## src/rtl/mem_arbiter.sv

```systemverilog
// Arbiter/sequencer sharing one fixed-latency memory between fetch and data paths.
// Define MEM_ARB_RR_EN for round-robin ties; otherwise data requests win ties.
module mem_arbiter #(
    parameter int unsigned MEM_LAT = 2
) (
    input  logic        clk_i,
    input  logic        rst_i,
    input  logic        if_req_i,
    input  logic [31:0] if_addr_i,
    output logic [31:0] if_data_o,
    output logic        if_ack_o,
    input  logic        dm_req_i,
    input  logic        dm_we_i,
    input  logic [31:0] dm_addr_i,
    input  logic [31:0] dm_wdata_i,
    output logic [31:0] dm_rdata_o,
    output logic        dm_ack_o,
    output logic        mem_en_o,
    output logic        mem_we_o,
    output logic [31:0] mem_addr_o,
    output logic [31:0] mem_wdata_o,
    input  logic [31:0] mem_rdata_i,
    output logic        stall_o
);

    typedef enum logic [1:0] {IDLE, BUSY, ACK} state_t;

    state_t      state, state_nx;
    logic        grant, grant_dm;
    logic        owner_dm, we_q;
    logic [31:0] addr_q, wdata_q;
    logic [3:0]  cnt;

`ifdef MEM_ARB_RR_EN
    logic last_dm;

    // On a tie, the requester that did not win last time gets the memory.
    always_comb grant_dm = dm_req_i & (~if_req_i | ~last_dm);

    always_ff @(posedge clk_i) begin
        if (rst_i)
            last_dm <= 1'b0;
        else if (grant)
            last_dm <= grant_dm;
    end
`else
    always_comb grant_dm = dm_req_i;
`endif

    always_comb grant = (state == IDLE) & (if_req_i | dm_req_i);

    always_ff @(posedge clk_i) begin
        if (rst_i)
            state <= IDLE;
        else
            state <= state_nx;
    end

    always_comb begin
        state_nx = state;
        case (state)
            IDLE:    if (if_req_i | dm_req_i) state_nx = BUSY;
            BUSY:    if (cnt == 4'd1) state_nx = ACK;
            ACK:     state_nx = IDLE;
            default: state_nx = IDLE;
        endcase
    end

    // Acks are set on the commit edge so they are high exactly in ACK.
    always_ff @(posedge clk_i) begin
        if (rst_i) begin
            cnt        <= '0;
            owner_dm   <= 1'b0;
            we_q       <= 1'b0;
            addr_q     <= '0;
            wdata_q    <= '0;
            if_data_o  <= '0;
            dm_rdata_o <= '0;
            if_ack_o   <= 1'b0;
            dm_ack_o   <= 1'b0;
        end else begin
            if_ack_o <= 1'b0;
            dm_ack_o <= 1'b0;
            case (state)
                IDLE: begin
                    if (grant) begin
                        owner_dm <= grant_dm;
                        we_q     <= grant_dm & dm_we_i;
                        addr_q   <= grant_dm ? dm_addr_i : if_addr_i;
                        wdata_q  <= grant_dm ? dm_wdata_i : '0;
                        cnt      <= 4'(MEM_LAT);
                    end
                end
                BUSY: begin
                    cnt <= cnt - 4'd1;
                    if (cnt == 4'd1) begin
                        if (owner_dm) begin
                            dm_ack_o <= 1'b1;
                            if (!we_q)
                                dm_rdata_o <= mem_rdata_i;
                        end else begin
                            if_ack_o  <= 1'b1;
                            if_data_o <= mem_rdata_i;
                        end
                    end
                end
                default: ;
            endcase
        end
    end

    always_comb begin
        mem_en_o    = (state == BUSY);
        mem_we_o    = (state == BUSY) & we_q & (cnt == 4'd1);
        mem_addr_o  = (state == BUSY) ? addr_q  : '0;
        mem_wdata_o = (state == BUSY) ? wdata_q : '0;
        stall_o     = (if_req_i & ~if_ack_o) | (dm_req_i & ~dm_ack_o);
    end

endmodule

```

## config.mk

```make
export PLATFORM = asap7
export DESIGN_NAME = mem_arbiter
export DESIGN_NICKNAME = d
export VERILOG_FILES = /design/src/rtl/mem_arbiter.sv
export SDC_FILE = /design/constraint.sdc
export NUM_CORES = 1
export LEC_CHECK = 0
export BUFFER_PORTS_ARGS = -buffer_cell BUFx2_ASAP7_75t_R
export CAP_MARGIN = 20
export CORE_AREA = 1 1 18.8 19
export CORNER = TC
export CTS_CLUSTER_DIAMETER = 25
export CTS_CLUSTER_SIZE = 8
export DETAILED_ROUTE_END_ITERATION = 12
export DIE_AREA = 0 0 19.8 20
export GPL_ROUTABILITY_DRIVEN = 0
export GPL_TIMING_DRIVEN = 0
export MAX_ROUTING_LAYER = M5
export SYNTH_ARGS = -nofsm -noshare
export SYNTH_HDL_FRONTEND = slang
export SYNTH_SLANG_ARGS = --single-unit
```

## constraint.sdc

```tcl
# times in ps, capacitances in fF
create_clock -name clk_i -period 460 [get_ports clk_i]
set_input_delay 92 -clock clk_i [delete_from_list [all_inputs] [get_ports clk_i]]
set_output_delay 92 -clock clk_i [all_outputs]
set_load 0.5 [all_outputs]
```

==> flow_metrics.env, run 1 <==
export IMPL_status="finished clean"
export IMPL_grt_pass1_wl_um=4050
export IMPL_syn_to_final_growth_pct=31.3
export IMPL_cts_max_level=4
export IMPL_hpwl_um=2040
export IMPL_cts_sinks=138
export IMPL_grt_usage_pct=10.6
export IMPL_finalClockSkew_ps=5.13
export IMPL_hold_start="rst_i"
export IMPL_via_per_inst=6.68
export IMPL_die_w_um=19.8
export IMPL_cp_arrival_ps=330
export IMPL_setup_tns_ps=0
export IMPL_synth_seq_cells=138
export IMPL_powerDensity_nw_per_um2=7770
export IMPL_hold_violations=0
export IMPL_slew_headroom_pct=78.4
export IMPL_timing_rr_start="cnt[0]$_SDFFE_PP0P_"
export IMPL_cts_tree="done"
export IMPL_synthXorXnorAreaFrac_pct=0
export IMPL_ys_flop_type="DFFHQNx1"
export IMPL_row_count=66
export IMPL_final_cell_area_um2=122
export IMPL_async_reset_ff_share_pct=0
export IMPL_cts_hold_buf=0
export IMPL_wl_m4_um=240
export IMPL_yosys_area_share_adder_pct=0
export IMPL_synth_top_cell_area_share_pct=43.2
export IMPL_clk_pin_slew_ps=15
export IMPL_place_ws_ps=101
export IMPL_drt_iter0_markers=180
export IMPL_grt_max_degree=17
export IMPL_cp_max_fo=10
export IMPL_synth_nets=871
export IMPL_synth_area_per_cell_um2=0.126
export IMPL_yosys_area_share_simple_pct=18.1
export IMPL_cts_root_buf="BUFx4"
export IMPL_grt_pass1_vias=7528
export IMPL_ff2ff_path_depth=5
export IMPL_worst_slew_pin_slew_ps=69.2
export IMPL_yosysMostFrequentCell="INVx1"
export IMPL_post_route_util_pct=38.6
export IMPL_clock_latency_ps=84
export IMPL_route_m3_wl_um=1180
export IMPL_end_kind="output port"
export IMPL_p_leak_nw=115
export IMPL_die_area_um2=396
export IMPL_vias=7785
export IMPL_synthCells=738
export IMPL_ir_worst_vdd_v=0.00261
export IMPL_grt_overflow_total=0
export IMPL_cp_start_kind="flop"
export IMPL_hold_depth=2
export IMPL_synth_top_area_cell="DFFHQNx1"
export IMPL_fin_crit_ps=422
export IMPL_dp_cells=1134
export IMPL_wl_per_cell_um=2.29
export IMPL_synth_area_um2=93.1
export IMPL_ys_seq_area_share_pct=43.2
export IMPL_r2r_slack_ps=189
export IMPL_placed_cell_area_um2=116
export IMPL_drv_cap=0
export IMPL_cts_path_max_buffers=2
export IMPL_whs_ps=37.4
export IMPL_rsz0062_at_grt="no"
export IMPL_remaining_drc_errors=0
export IMPL_required_ps=368
export IMPL_wl_um=2670
export IMPL_synth_comb_area_leader="compound AO/OA/AOI/OAI gates"
export IMPL_drt_m2_wl_um=1080
export IMPL_setup_viol=0
export IMPL_yosys_warnings=1
export IMPL_yosys_cell_types_count=22
export IMPL_setup_slack_ps=37.7
export IMPL_crit_type="flop to output port"
export IMPL_final_cell_count_no_fill=1166
export IMPL_first_pass_iters=4
export IMPL_cts_setup_buffers=0
export IMPL_r2r_end="if_data_o[11]$_SDFFE_PP0P_"
export IMPL_coreArea_um2=317
export IMPL_cts_buffers=17
export IMPL_diodes=0
export IMPL_total_power_uw=950
export IMPL_drive_gt1_share_pct=48.9
export IMPL_hold_class="input port to flop"
export IMPL_io_pins=266
export IMPL_final_max_slew_violation_count=0
export IMPL_synth_compound_area_share_pct=26.1
export IMPL_floorplan_die_height_um=20
export IMPL_port_buffers=264
export IMPL_synth_area_leaders="DFFHQNx1 (43%), OA211x2 (12%), INVx1 (6.6%)"
export IMPL_clock_fmax_mhz=2370
export IMPL_hold_end="addr_q[1]$_SDFFE_PP0P_"
export IMPL_layout_nets=1154
export IMPL_ant_nets=0
export IMPL_fin_crit_sh_pct=91.8
export IMPL_start_util_pct=29.4
export IMPL_synth_top_cells_by_count="INVx1 (140), DFFHQNx1 (138), OA211x2 (97)"
## layout make-up
class,instances,area [µm²]
tap,132,3.85
clock inverter,9,1.05
buffer,70,5.55
sequential,138,40.2
multi-input combinational,390,41.2
fill,1669,194
inverter,140,6.12
timing repair buffer,264,19.2
clock buffer,23,4.93
## layer usage
| layer | vias up | GRT usage, % | share of wire [%] |
|---|---|---|---|
| M1 | 3065 | - | - |
| M2 | 4064 | 18.2 | 40 |
| M3 | 477 | 15.1 | 44 |
| M4 | 179 | 3.18 | 9.0 |
| M5 | 0 | 3.67 | 6.7 |
| M6 | 0 | - | 0 |
| M7 | - | - | 0 |
## kinds of logic after synthesis
group,after synthesis
flops,138
simple gates,189
compound gates,201
buf+inv,210
## timing repair
action / CTS / global route
setup endpoints to repair: 0 / 29
gates resized for setup: 0 / 3
hold endpoints to repair: 0 / 0
## critical path, stage by stage (launching register included)
cell and delay, ps:
DFFHQNx1 68, INVx1 21, BUFx3 33, NAND2x2 32
BUFx2 48, NOR2x1 19, BUFx2 22
## registers in the layout, indices dropped and copies added, names as in the netlist, 2 cells and up
name / flops
state: 2
wdata_q: 32
if_data_o: 32
addr_q: 32
cnt: 4
dm_rdata_o: 32
## placed cells by master, fill, tap and decap left out, types with 2 or more instances in the layout
master / instances
INVx1: 140
INVx5: 5
AOI211x1: 32
BUFx24: 2
OR3x1: 39
AND4x1: 2
AND3x1: 34
BUFx3: 11
INVx3: 3
BUFx2: 320
DFFHQNx1: 138
OA211x2: 97
AO32x1: 34
NOR2x1: 34
BUFx10: 19
BUFx6f: 4
NAND2x1: 37
AND2x2: 38
AO21x1: 35
## worst max path at each step
stage | from | endpoint | slack (ps)
after floorplan | state[0]$_SDFFE_PP0P_ | mem_addr_o[10] | 161
after global placement | state[0]$_SDFFE_PP0P_ | mem_addr_o[20] | 102
after detailed placement | state[0]$_SDFFE_PP0P_ | mem_addr_o[20] | 101
after CTS | state[0]$_SDFFE_PP0P_ | mem_addr_o[20] | 9
after global routing | state[0]$_SDFFE_PP0P_ | mem_addr_o[28] | 16
final | state[0]$_SDFFE_PP0P_ | mem_addr_o[29] | 38
## report_power, final
group	total [mW]	switching (mW)	internal, mW	leakage [nW]
clock network	0.392	0.157	0.235	8.46
logic	0.159	0.0799	0.0794	75.7
registers	0.399	0.0117	0.387	30.7
Note: power is estimated with default switching activity, not from simulation.
==> run 2: changes to the inputs <==
clock period = 350 ps   (was 460 ps; I/O delays follow)
==> flow_metrics.env, run 2 (synthesis results as in run 1) <==
export IMPL_status="finished clean"
export IMPL_finalClockSkew_ps=5.32
export IMPL_cts_path_max_buffers=2
export IMPL_cp_top_family="buffers and inverters"
export IMPL_multiInputGateArea_um2=41.6
export IMPL_wl_m4_um=247
export IMPL_vias=7814
export IMPL_p_leak_nw=118
export IMPL_grt_overflow_total=0
export IMPL_ff2ff_path_depth=6
export IMPL_dp_cells=1134
export IMPL_setup_viol=0
export IMPL_whs_ps=15.0
export IMPL_cts_buffers=17
export IMPL_wl_per_cell_um=2.30
export IMPL_grt_usage_pct=10.7
export IMPL_drv_cap=0
export IMPL_critPathSlowestCell="DFFHQNx1"
export IMPL_r2r_slack_ps=62
export IMPL_register_area_um2=40.2
export IMPL_coreArea_um2=317
export IMPL_hold_violations=0
export IMPL_clk_pin_slew_ps=15
export IMPL_critical_path_max_stage_delay_ps=58
export IMPL_rsz0062_at_grt="yes"
export IMPL_hpwl_um=2040
export IMPL_drive_gt1_share_pct=50.1
export IMPL_hold_depth=2
export IMPL_powerDensity_nw_per_um2=10200
export IMPL_floorplan_die_height_um=20
export IMPL_cts_hold_buf=0
export IMPL_crit_type="flop to output port"
export IMPL_timing_rr_start="cnt[2]$_SDFFE_PP0P_"
export IMPL_cp_common_cell="BUFx6f"
export IMPL_grt_pass1_wl_um=4050
export IMPL_diodes=0
export IMPL_drt_m2_wl_um=1080
export IMPL_fin_crit_sh_pct=98.4
export IMPL_worst_slew_pin_slew_ps=69.4
export IMPL_route_m3_wl_um=1190
export IMPL_drt_iter0_markers=202
export IMPL_final_cell_count_no_fill=1173
export IMPL_post_route_util_pct=39.2
export IMPL_start_util_pct=29.4
export IMPL_total_power_mw=1.26
export IMPL_slew_headroom_pct=78.3
export IMPL_clock_fmax_mhz=2900
export IMPL_hold_end="addr_q[1]$_SDFFE_PP0P_"
export IMPL_r2r_end="if_data_o[10]$_SDFFE_PP0P_"
export IMPL_cts_max_level=4
export IMPL_fin_crit_ps=344
export IMPL_row_count=66
export IMPL_ant_nets=0
export IMPL_cp_max_fo=7
export IMPL_cp_cell_sequence="INVx2, BUFx6f, NAND2x2, BUFx6f, NOR2x1, BUFx2"
export IMPL_remaining_drc_errors=0
export IMPL_setup_tns_ps=0
export IMPL_die_w_um=19.8
export IMPL_cts_sinks=138
export IMPL_die_area_um2=396
export IMPL_grt_pass1_vias=7547
export IMPL_crit_buf_inv=4
export IMPL_cts_tree="done"
export IMPL_io_pins=266
export IMPL_hold_class="input port to flop"
export IMPL_hold_start="rst_i"
export IMPL_final_max_slew_violation_count=0
export IMPL_grt_max_degree=18
export IMPL_required_ps=280
export IMPL_syn_to_final_growth_pct=33.2
export IMPL_layout_commonest_cell="BUFx2"
export IMPL_layout_common_cells="BUFx2 (304), INVx1 (138), DFFHQNx1 (138)"
export IMPL_port_buffers=264
export IMPL_via_per_inst=6.66
export IMPL_clock_latency_ps=84
export IMPL_cts_root_buf="BUFx4"
export IMPL_cp_arrival_ps=274
export IMPL_cp_start_kind="flop"
export IMPL_wl_um=2690
export IMPL_layout_nets=1161
export IMPL_fillCellCount=1657
export IMPL_end_kind="output port"
export IMPL_first_pass_iters=4
export IMPL_ir_worst_vdd_v=0.00341
[run 2: report_power, final]
group	total (mW)	internal, mW	switching, mW
sequential	0.525	0.509	0.0162
clock	0.515	0.309	0.206
combinational	0.220	0.112	0.108
total	1.26	0.929	0.331
[run 2: area by class of cell]
| type | instances | share of cell area, % |
|---|---|---|
| Multi-Input combinational cell | 390 | 33.6 |
| Sequential cell | 138 | 32.5 |
| Timing Repair Buffer | 273 | 16.5 |
| Inverter | 140 | 4.96 |
| Buffer | 68 | 4.61 |
| Clock buffer | 23 | 3.98 |
| Tap cell | 132 | 3.10 |
| Clock inverter | 9 | 0.847 |
[run 2: worst max-delay path by stage]
stage                     slack [ps]             startpoint  cells past startpoint             end
final                              6  state[0]$_SDFFE_PP0P_                      6   mem_addr_o[2]
after global routing             -10  state[0]$_SDFFE_PP0P_                      6   mem_addr_o[7]
after CTS                          3  state[0]$_SDFFE_PP0P_                      6  mem_addr_o[20]
after floorplan                   73  state[0]$_SDFFE_PP0P_                      5  mem_addr_o[10]
after detailed placement          13  state[0]$_SDFFE_PP0P_                      6  mem_addr_o[20]
after global placement            14  state[0]$_SDFFE_PP0P_                      6  mem_addr_o[20]
[run 2: metal layers]
layer	GRT usage, %	part of all wire [%]
M7	-	0
M6	-	0
M5	3.67	6.5
M4	3.18	9.2
M3	15.1	44
M2	18.3	40
[run 2: metrics by stage]
stage / area, µm² / worst slack (ps)
floorplan: 93.1 / 73.0
global placement: 116 / 13.5
detailed placement: 116 / 13.1
CTS: 123 / 2.75
global route: 124 / -9.86
finish: 124 / 5.61
[run 2: timing repair]
action | 4_1_cts | 5_1_grt
cloned | 0 | 4
pin swaps | 2 | 1
setup endpoints to repair | 64 | 55
resized for setup | 13 | 34
setup buffers | 3 | 2
